**src/rtl/interpo_pkg.sv**
```systemverilog
// Shared width helpers and stage-valid type for the interpo_lerp_pipe datapath.
package interpo_pkg;

  function automatic int sample_w(input int msbi);
    return msbi + 1;
  endfunction

  // One extra bit so that B - A is representable as a signed value.
  function automatic int diff_w(input int msbi);
    return msbi + 2;
  endfunction

  // diff (MSBI+2) times the zero-extended signed weight (WBITS+1).
  function automatic int prod_w(input int msbi, input int wbits);
    return msbi + wbits + 3;
  endfunction

  typedef struct packed {
    logic s2;
    logic s1;
    logic s0;
  } stage_valid_t;

endpackage

```
**src/rtl/interpo_lerp_ch.sv**
```systemverilog
// One channel of the 3-stage lerp datapath: capture diff, multiply, add.
// INTERPO_ROUND_EN selects round-half-up instead of floor in the final shift.
module interpo_lerp_ch
  import interpo_pkg::*;
#(
  parameter int MSBI  = 4,
  parameter int WBITS = 3
) (
  input  logic                clk,
  input  logic                reset_n,
  input  logic                ld0,
  input  logic                ld1,
  input  logic                ld2,
  input  logic [MSBI:0]       a,
  input  logic [MSBI:0]       b,
  input  logic [WBITS-1:0]    w,
  output logic [MSBI:0]       out
);

  localparam int SW = sample_w(MSBI);
  localparam int DW = diff_w(MSBI);
  localparam int PW = prod_w(MSBI, WBITS);

  logic signed [DW-1:0] diff_q;
  logic        [SW-1:0] a0_q;
  logic     [WBITS-1:0] w0_q;
  logic signed [PW-1:0] prod_q;
  logic        [SW-1:0] a1_q;

  logic signed [DW-1:0] diff_c;
  logic signed [PW-1:0] diff_x;
  logic signed [PW-1:0] w_x;
  logic signed [PW-1:0] prod_c;
  logic signed [PW-1:0] biased_c;
  logic signed [PW-1:0] shifted_c;
  logic signed [PW-1:0] sum_c;

  always_comb begin
    diff_c    = $signed({1'b0, b}) - $signed({1'b0, a});
    diff_x    = {{(PW-DW){diff_q[DW-1]}}, diff_q};
    w_x       = {{(PW-WBITS){1'b0}}, w0_q};
    prod_c    = diff_x * w_x;
`ifdef INTERPO_ROUND_EN
    biased_c  = prod_q + $signed({{(PW-1){1'b0}}, 1'b1} << (WBITS-1));
`else
    biased_c  = prod_q;
`endif
    shifted_c = biased_c >>> WBITS;
    // Result stays inside [min(A,B), max(A,B)], so the low SW bits are exact.
    sum_c     = $signed({{(PW-SW){1'b0}}, a1_q}) + shifted_c;
  end

  always_ff @(posedge clk or negedge reset_n) begin
    if (!reset_n) begin
      diff_q <= '0;
      a0_q   <= '0;
      w0_q   <= '0;
      prod_q <= '0;
      a1_q   <= '0;
      out    <= '0;
    end else begin
      if (ld0) begin
        diff_q <= diff_c;
        a0_q   <= a;
        w0_q   <= w;
      end
      if (ld1) begin
        prod_q <= prod_c;
        a1_q   <= a0_q;
      end
      if (ld2) begin
        out <= sum_c[SW-1:0];
      end
    end
  end

endmodule

```
**src/rtl/interpo_lerp_pipe.sv**
```systemverilog
// Multi-channel pipelined linear interpolation with valid/ready backpressure.
// Optional build macro: INTERPO_ROUND_EN (round-half-up in the final stage).
module interpo_lerp_pipe
  import interpo_pkg::*;
#(
  parameter int MSBI  = 4,
  parameter int WBITS = 3,
  parameter int NCH   = 3
) (
  input  logic                    clk,
  input  logic                    reset_n,
  input  logic                    in_valid,
  output logic                    in_ready,
  input  logic [NCH*(MSBI+1)-1:0] in_a,
  input  logic [NCH*(MSBI+1)-1:0] in_b,
  input  logic [WBITS-1:0]        in_weight,
  output logic                    out_valid,
  input  logic                    out_ready,
  output logic [NCH*(MSBI+1)-1:0] out_data
);

  localparam int SW = sample_w(MSBI);

  stage_valid_t v_q;
  logic en0, en1, en2;
  logic ld0, ld1, ld2;

  // Handshake: a beat moves on the clock edge where valid & ready are both 1.
  // Stage k may load when it is empty or stage k+1 is taking its beat this cycle.
  always_comb begin
    en2 = ~v_q.s2 | out_ready;
    en1 = ~v_q.s1 | en2;
    en0 = ~v_q.s0 | en1;
    ld0 = en0 & in_valid;
    ld1 = en1 & v_q.s0;
    ld2 = en2 & v_q.s1;
  end

  assign in_ready  = en0;
  assign out_valid = v_q.s2;

  always_ff @(posedge clk or negedge reset_n) begin
    if (!reset_n) begin
      v_q <= '0;
    end else begin
      if (en0) v_q.s0 <= in_valid;
      if (en1) v_q.s1 <= v_q.s0;
      if (en2) v_q.s2 <= v_q.s1;
    end
  end

  for (genvar c = 0; c < NCH; c++) begin : g_ch
    interpo_lerp_ch #(
      .MSBI  (MSBI),
      .WBITS (WBITS)
    ) u_ch (
      .clk     (clk),
      .reset_n (reset_n),
      .ld0     (ld0),
      .ld1     (ld1),
      .ld2     (ld2),
      .a       (in_a[c*SW +: SW]),
      .b       (in_b[c*SW +: SW]),
      .w       (in_weight),
      .out     (out_data[c*SW +: SW])
    );
  end

endmodule

```
**config.mk**
```make
export PLATFORM = ihp-sg13g2
export DESIGN_NAME = interpo_lerp_pipe
export DESIGN_NICKNAME = d
export VERILOG_FILES = /design/src/rtl/interpo_pkg.sv /design/src/rtl/interpo_lerp_ch.sv /design/src/rtl/interpo_lerp_pipe.sv
export SDC_FILE = /design/constraint.sdc
export NUM_CORES = 1
export LEC_CHECK = 0
export BUFFER_PORTS_ARGS = -buffer_cell sg13g2_buf_2
export CORE_MARGIN = 25
export CORE_UTILIZATION = 35
export DETAILED_ROUTE_END_ITERATION = 7
export REMOVE_ABC_BUFFERS = 1
export SYNTH_ARGS = -nofsm -noshare
export SYNTH_HDL_FRONTEND = slang
export SYNTH_SLANG_ARGS = --single-unit
```
**constraint.sdc**
```tcl
create_clock -name clk -period 1.85 [get_ports clk]
set_clock_uncertainty 0.15 [all_clocks]
set_input_delay 0.37 -clock clk [delete_from_list [all_inputs] [get_ports clk]]
set_output_delay 0.37 -clock clk [all_outputs]
set_load 0.05 [all_outputs]
```
* After elaboration in Yosys (flattened, before gate mapping)
Index checks and enable logic that the tools add are counted.
Operators by class: add/sub/neg operators 6, multipliers 3, bitwise operators 9
Operators by type and width (count):
- $mul 6x4->8 | 3
- $sub 5x5->6 | 3
- $add 5x5->5 | 3
- $and 1x1->1 | 3
- $not 1->1 | 3
- $or 1x1->1 | 3
Storage, ports and cells: register bits after elaboration 93, input bits 37, word-level logic and storage cells 37

* Logic depth before layout (Yosys ltp)
Gate-level depths: netlist (run 1).
word-level depth 5, mapped depth 11

* Hierarchy
Synthesis (run 1) repeated with hierarchy kept, for this count alone.
Unflattened totals: cells, all modules 666, area total of the unflattened synthesis 11037.9 um^2
Modules (own cells, without submodules):
- interpo_lerp_ch | times used 3, cells each 217, area each 3592.2 um^2, seq. area each 1420.7 um^2
- interpo_lerp_pipe | times used 1, cells each 15, area each 261.3 um^2, seq. area each 147.0 um^2

* Worst setup path after synthesis (run 1)
OpenSTA, ideal clock, no wires.
path kind register -> register, from reg v_q (netlist bit out_valid), to reg g_ch[1].u_ch.diff_q[4], setup time 0.125 ns, arrival time 1.478 ns, required time 1.575 ns, path slack 0.097 ns, cell stages (with the launch flop) 8, path buffers 2, clock period less this slack 1.753 ns, cells stage by stage dfrbpq_1 -> nor2b_1 -> nand3_1 -> and2_1 -> buf_2 -> buf_1 -> nand4_1 -> nand3_1
On the way: word-level cells in the longest chain between the ends 5
RTL lines:
- start, declared | RTL line interpo_lerp_pipe.sv:24 | stage_valid_t v_q;
- $not 1->1 | RTL line interpo_lerp_pipe.sv:31 | en2 = ~v_q.s2 | out_ready;
- $or 1x1->1 | RTL line interpo_lerp_pipe.sv:31
- $or 1x1->1 | RTL line interpo_lerp_pipe.sv:32 | en1 = ~v_q.s1 | en2;
- $or 1x1->1 | RTL line interpo_lerp_pipe.sv:33 | en0 = ~v_q.s0 | en1;
- named net in_ready | RTL line interpo_lerp_pipe.sv:13 | output logic in_ready,
- $and 1x1->1 | RTL line interpo_lerp_pipe.sv:34 | ld0 = en0 & in_valid;
- end signal, assigned | RTL line interpo_lerp_ch.sv:63 | diff_q <= diff_c;
- end, declared | RTL line interpo_lerp_ch.sv:24 | logic signed [DW-1:0] diff_q;
The timed path passes the listed nets, and every way through them passes these cells. A chain may end at the register's enable or synchronous reset.

==> impl_results.md, run 1 <==
- Routed wirelength normalized by instance count: 22.4 um
- Number of global-route vias before repair: 5020
- Cell at the root of the clock tree: sg13g2_buf_8
- Violations in the final reports: max-fanout violations
- Post-detail-place hpwl: 14.5 mm
- Post-DR vias/cell: 5.91
- Pwr Density: 613 nW/um^2
- Critical path class: flop to flop
- Number of buffers on the longest clock path: 2
- Via count of the routed design: 4899
- Combined area of all synthesized cells: 10500 sq um
- Slew at the pin closest to its max-slew limit: 295 ps
- RSZ-0062 raised after global routing: no
- Final total negative setup slack: 0 ps
- Vertical die dimension: 224 um
- Metal2 routed wirelength after detailed routing: 9.97 mm
- Number of max-slew violations in the final report: 0
- CTS H-tree lvls: 4
- Library cell with the largest summed area after synthesis: sg13g2_dfrbpq_1
- Total length of routed Metal4 wires: 246 um
- Number of buffers created by CTS: 17
- Post-cts gate resize count: 0
- Clock tree sinks: 84
- Post-synth top cells: sg13g2_o21ai_1 (104), sg13g2_nand2_1 (103), sg13g2_dfrbpq_1 (84)
- Cell area after placement: 11000 sq um
- Iteration-0 DRC count of the detailed router: 162
- Worst Setup Start Kind: flop
- Most numerous cell in the Yosys netlist: sg13g2_o21ai_1
- Class of the worst hold path: primary input to flop
- Number of port buffers: 53
- Net total in the final layout: 856
- Proportion of synthesized chip area in sequential cells: 39.0%
- Worst voltage drop across the vdd grid: 0.0169 V
- Total Wirelength: 18.6 mm
- Final total power: 7.28 mW
- Max-fanout violation count: 1
- Count of state elements after synthesis: 84
- Min Tclk post-route: 1680 ps
- Floorplan row count: 45
- Clock slew at the register clock pins of the worst setup and hold paths: 30 ps
- Instance count of the mapped netlist: 702
- Total Die Area: 50000 sq um
- Required time of the worst setup path: 1880 ps
- Tcrit/Tclk final: 90.8%
- Hold Vio Cnt, Final: 0
- Status: finished, violations left
- Layout cell share with drive strength beyond 1: 11.5%
- Number of synthesis warnings: 1
- Summed area of non-filler cells in the final layout: 11900 sq um
- Standby leakage power: 1150 nW
- Area of the core: 29400 sq um
- Effective utilization at floorplan: 35.9%
- Pre-antenna DRT Iters: 4
- Global-route wire length before repair: 30.1 mm
- Number of post-CTS setup repair buffers: 0
- Insertion delay to the later sink of the worst-skew pair: 300 ps
- Overall fraction of global-route tracks in use: 5.01%
- Aggregate global routing overflow: 0
- Post-route ant nets: 0
- Fraction of synthesized cell area taken by the top area cell type: 39.0%
- Max-slew headroom: 88.2%
- Biggest area contributors in the synthesized netlist: sg13g2_dfrbpq_1 (39%), sg13g2_o21ai_1 (8.9%), sg13g2_xnor2_1 (8.1%)
- Antenna fix cells: 0
- Leading register cell type out of synthesis: sg13g2_dfrbpq_1
- Arrival time worst endpoint: 1710 ps
- DRC errors left: 0
- Antenna violations before repair: 0
- Number of setup violations in the final report: 0
- Number of maximum-capacitance violations: 0
- Routed length on Metal3: 8.35 mm
- Chip Width: 224 um
- Capturing element type of the critical path: flop
- Maximum clock rate: 595 MHz
- Largest net degree at the start of global routing: 17
- Count of hold buffers inserted by post-cts repair: 0
- Max FO, Critical Path: 8
- Mean instance size in the synthesized netlist: 15.0 sq um
- Unique masters post-synth: 33
- Final estimated routing congestion in global placement: 0.469
- Filler instances: 1865
- Num tapcells: 0
- Clock tree from TritonCTS: built
- Top Ports: 54
- Growth of design area from synthesis to finish: 12.6%
- Minimum hold slack: 78.6 ps
metal layers:
layer | part of all wire [%] | global-route usage (%) | vias to the layer above
Metal1 | - | - | 2704
Metal2 | 54 | 12.1 | 2134
Metal3 | 45 | 8.30 | 59
Metal4 | 1.3 | 0 | 2
Metal5 | 0.032 | 0 | -
flip-flops by register name, indices dropped and copies added (netlist names):
| register | cells |
|---|---|
| g_ch.u_ch.a0_q | 15 |
| g_ch.u_ch.a1_q | 15 |
| g_ch.u_ch.biased_c | 15 |
| g_ch.u_ch.diff_q | 18 |
| g_ch.u_ch.out | 15 |
| g_ch.u_ch.w0_q | 3 |
| out_valid | 1 |
| v_q | 2 |
worst max-delay path, stage by stage (launching register included):
cell and delay (ps):
sg13g2_dfrbpq_1 260, sg13g2_buf_1 160, sg13g2_buf_1 150, sg13g2_and2_1 130, sg13g2_a22oi_1 80, sg13g2_xor2_1 120, sg13g2_o21ai_1 170, sg13g2_a22oi_1 120
sg13g2_or3_1 170, sg13g2_nand3_1 30
power breakdown:
part / internal (mW) / switching, mW / total [mW]
Sequential: 3.13 / 0.280 / 3.41
Combinational: 0.844 / 1.12 / 1.97
Clock: 1.31 / 0.591 / 1.90
Total: 5.29 / 1.99 / 7.28
cells by family (layout without fill, tap and decap cells):
family	after synthesis	count (layout)	synth area share [%]
xor+xnor	77	77	10.6
buf+inv	81	208	8.65
flops	84	84	39.0
compound gates	171	171	15.8
simple gates	266	266	21.9
mux	23	23	3.96
per-stage QoR:
stage               setup slack, ps  cells  utilization [%]
finish                          171    829             40.4
global route                   10.5    829             40.4
CTS                             145    826             40.3
detailed placement              179    797             37.5
global placement                204    797             37.5
floorplan                      -433    654                -
area by class of cell:
| type | instances | area (sq um) | area share, % |
|---|---|---|---|
| multi-input combinational | 537 | 5520 | 46.5 |
| sequential | 84 | 4120 | 34.7 |
| timing repair buffer | 146 | 1240 | 10.5 |
| clock buffer | 17 | 749 | 6.31 |
| inverter | 33 | 181 | 1.53 |
| clock inverter | 12 | 65.3 | 0.550 |
worst paths after layout:
check                                      from                        to  slack, ps  cells after the start
max in group asynchronous               reset_n    g_ch[2].u_ch.diff_q[3]        980                      3
max reg2reg                g_ch[1].u_ch.w0_q[1]  g_ch[0].u_ch.biased_c[6]        170                      9
max                        g_ch[1].u_ch.w0_q[1]  g_ch[0].u_ch.biased_c[6]        170                      9
min in group asynchronous               reset_n       g_ch[0].u_ch.out[4]        170                      1
min reg2reg                 g_ch[1].u_ch.out[3]       g_ch[1].u_ch.out[3]        130                      2
min                                in_weight[0]      g_ch[1].u_ch.w0_q[0]         80                      3
layout by cell type (no fill, tap or decap), types with 4 or more instances in the layout:
cell and instances:
sg13g2_a21o_1 12, sg13g2_a21oi_1 27, sg13g2_a221oi_1 6, sg13g2_a22oi_1 21
sg13g2_and2_1 20, sg13g2_and3_1 6, sg13g2_buf_1 75, sg13g2_buf_16 16
sg13g2_buf_2 66, sg13g2_buf_8 4, sg13g2_dfrbpq_1 84, sg13g2_inv_1 44
sg13g2_mux2_1 23, sg13g2_nand2_1 103, sg13g2_nand2b_1 26, sg13g2_nand3_1 35
sg13g2_nand3b_1 9, sg13g2_nand4_1 16, sg13g2_nor2_1 18, sg13g2_nor2b_1 9
sg13g2_nor3_1 9, sg13g2_o21ai_1 104, sg13g2_or2_1 5, sg13g2_xnor2_1 59
sg13g2_xor2_1 18
Power figures use the tool's default switching activity.
==> run 2, diff against run 1 <==
CTS_BUF_LIST = sg13g2_buf_8   (was unset)
SKIP_LAST_GASP = 1   (was unset)
==> run 2 against run 1 <==
  * The run still ends with max-fanout violations unresolved
  * Critical path depth stayed put
  * Flip-flop and latch count unchanged
  * Register-to-register slack hardly changed
  * Hold slack improved by 51 ps
  * Final area fell by 2.9%
  * Sequential power barely moved
  * Count of clock-buffer cells in the layout did not move
  * Final cell count did not move
  * Wire length is 1.9% lower
  * Core utilization down 1.2 points
  * Combinational power about the same
==> impl_results.md, run 2 (same netlist as run 1, synthesis figures left out) <==
- Status: finished, violations left
- Violations in the final reports: max-fanout violations
- Pwr Density: 568 nW/um^2
- Final estimated routing congestion in global placement: 0.469
- Growth of design area from synthesis to finish: 9.27%
- Via count of the routed design: 4882
- Final total power: 6.54 mW
- Total Wirelength: 18.2 mm
- Register name with the most flops: g_ch.u_ch.diff_q
- Aggregate global routing overflow: 0
- Area occupied by registers: 4120 sq um
- Net total in the final layout: 856
- Total Die Area: 50000 sq um
- Arrival time worst endpoint: 1630 ps
- Post-detail-place hpwl: 14.5 mm
- Min Tclk post-route: 1670 ps
- Power share of the combinational group: 29.9%
- Post-DR vias/cell: 5.89
- Number of maximum-capacitance violations: 0
- Floorplan row count: 45
- Tcrit/Tclk final: 90.3%
- Number of port buffers: 53
- Post-route ant nets: 0
- Clock tree from TritonCTS: built
- Cell at the root of the clock tree: sg13g2_buf_8
- Post-cts gate resize count: 0
- DRC errors left: 0
- Footprint of the multi-input gates: 5520 sq um
- Insertion delay to the later sink of the worst-skew pair: 230 ps
- Overall fraction of global-route tracks in use: 4.93%
- Class of the worst hold path: flop to flop
- Switching share of power: 28.8%
- Clock tree sinks: 84
- Number of setup violations in the final report: 0
- Capturing element type of the critical path: flop
- Pint: 4.66 mW
- Pre-antenna DRT Iters: 4
- Layout cell share with drive strength beyond 1: 11.5%
- Fraction of power consumed by sequential logic: 52.0%
- Slew at the pin closest to its max-slew limit: 295 ps
- Area of the core: 29400 sq um
- Global-route wire length before repair: 29.6 mm
- Worst Setup Start Kind: flop
- Standby leakage power: 1170 nW
- Filler instances: 1890
- Number of buffers created by CTS: 17
- Required time of the worst setup path: 1810 ps
- Flip-flop count of the largest register after layout: 18
- CTS H-tree lvls: 4
- Psw: 1.88 mW
- Number of post-CTS setup repair buffers: 0
- Count of hold buffers inserted by post-cts repair: 0
- Most common cell after layout, fill and taps aside: sg13g2_o21ai_1
- Iteration-0 DRC count of the detailed router: 203
- Clock slew at the register clock pins of the worst setup and hold paths: 30 ps
- Chip Width: 224 um
- Final total negative setup slack: 0 ps
- Antenna fix cells: 0
- Effective utilization at floorplan: 35.9%
- Max-slew headroom: 88.2%
- RSZ-0062 raised after global routing: no
- Maximum clock rate: 598 MHz
- Critical path class: flop to flop
- Summed area of non-filler cells in the final layout: 11500 sq um
- Number of buffers on the longest clock path: 2
- Num tapcells: 0
- Commonest cells after routing, fill and taps aside: sg13g2_o21ai_1 (104), sg13g2_nand2_1 (103), sg13g2_dfrbpq_1 (84)
- Max-fanout violation count: 1
- Routed wirelength normalized by instance count: 22.0 um
- Number of global-route vias before repair: 5006
- Minimum hold slack: 129 ps
- Cell area after placement: 11000 sq um
- Max FO, Critical Path: 8
- Power share of the clock group: 18.1%
- Vertical die dimension: 224 um
- Antenna violations before repair: 0
- Largest net degree at the start of global routing: 17
- Worst voltage drop across the vdd grid: 0.0118 V
- Top Ports: 54
- Hold Vio Cnt, Final: 0
- Number of max-slew violations in the final report: 0
## run 2: cell types whose count changed in the layout (fill, tap and decap cells not counted)
cell | before | now
sg13g2_buf_16 | 16 | 0
sg13g2_buf_8 | 4 | 20
## run 2: layout make-up
type / instances / area share (%)
inverter: 33 / 1.57
multi-input combinational: 537 / 47.9
clock buffer: 17 / 3.48
sequential: 84 / 35.7
clock inverter: 12 / 0.567
timing repair buffer: 146 / 10.8
## run 2: worst paths after layout
check | startpoint | to | slack, ps | cells after the start
hold / removal | g_ch[1].u_ch.out[3] | g_ch[1].u_ch.out[3] | 130 | 2
setup / recovery | g_ch[1].u_ch.w0_q[2] | g_ch[2].u_ch.biased_c[6] | 180 | 9
min in group asynchronous | reset_n | g_ch[0].u_ch.out[3] | 230 | 1
setup reg to reg | g_ch[1].u_ch.w0_q[2] | g_ch[2].u_ch.biased_c[6] | 180 | 9
hold reg to reg | g_ch[1].u_ch.out[3] | g_ch[1].u_ch.out[3] | 130 | 2
max in group asynchronous | reset_n | g_ch[2].u_ch.diff_q[4] | 910 | 3
## run 2: power by group through the flow
stage	clock [mW]	combinational, mW	sequential, mW
6_report	1.19	1.95	3.40
5_1_grt	1.29	2.17	3.46
4_1_cts	1.21	1.97	3.42
3_5_place_dp	0	1.97	3.43
3_3_place_gp	0	1.94	3.43
2_1_floorplan	0	1.14	3.67
## run 2: worst max-delay path, stage by stage (launching register included)
cell and delay (ps):
sg13g2_dfrbpq_1 250, sg13g2_buf_4 160, sg13g2_buf_8 90, sg13g2_nand3b_1 90
sg13g2_a22oi_1 160, sg13g2_xnor2_1 140, sg13g2_or2_1 130, sg13g2_a221oi_1 180
sg13g2_or3_1 140, sg13g2_nand3_1 60
## run 2: layer usage
layer | track usage [%] | wire length [um] | vias to the layer above
Metal5 | 0 | 15 | -
Metal4 | 0 | 276 | 2
Metal3 | 8.31 | 8370 | 53
Metal2 | 11.8 | 9560 | 2121
Metal1 | - | - | 2706
## run 2: per-stage QoR
stage	setup WS [ps]	util, %	cells
finish	179	39.2	829
global route	4.51	39.2	829
CTS	157	39.1	826
detailed placement	179	37.5	797
global placement	204	37.5	797
floorplan	-433	-	654
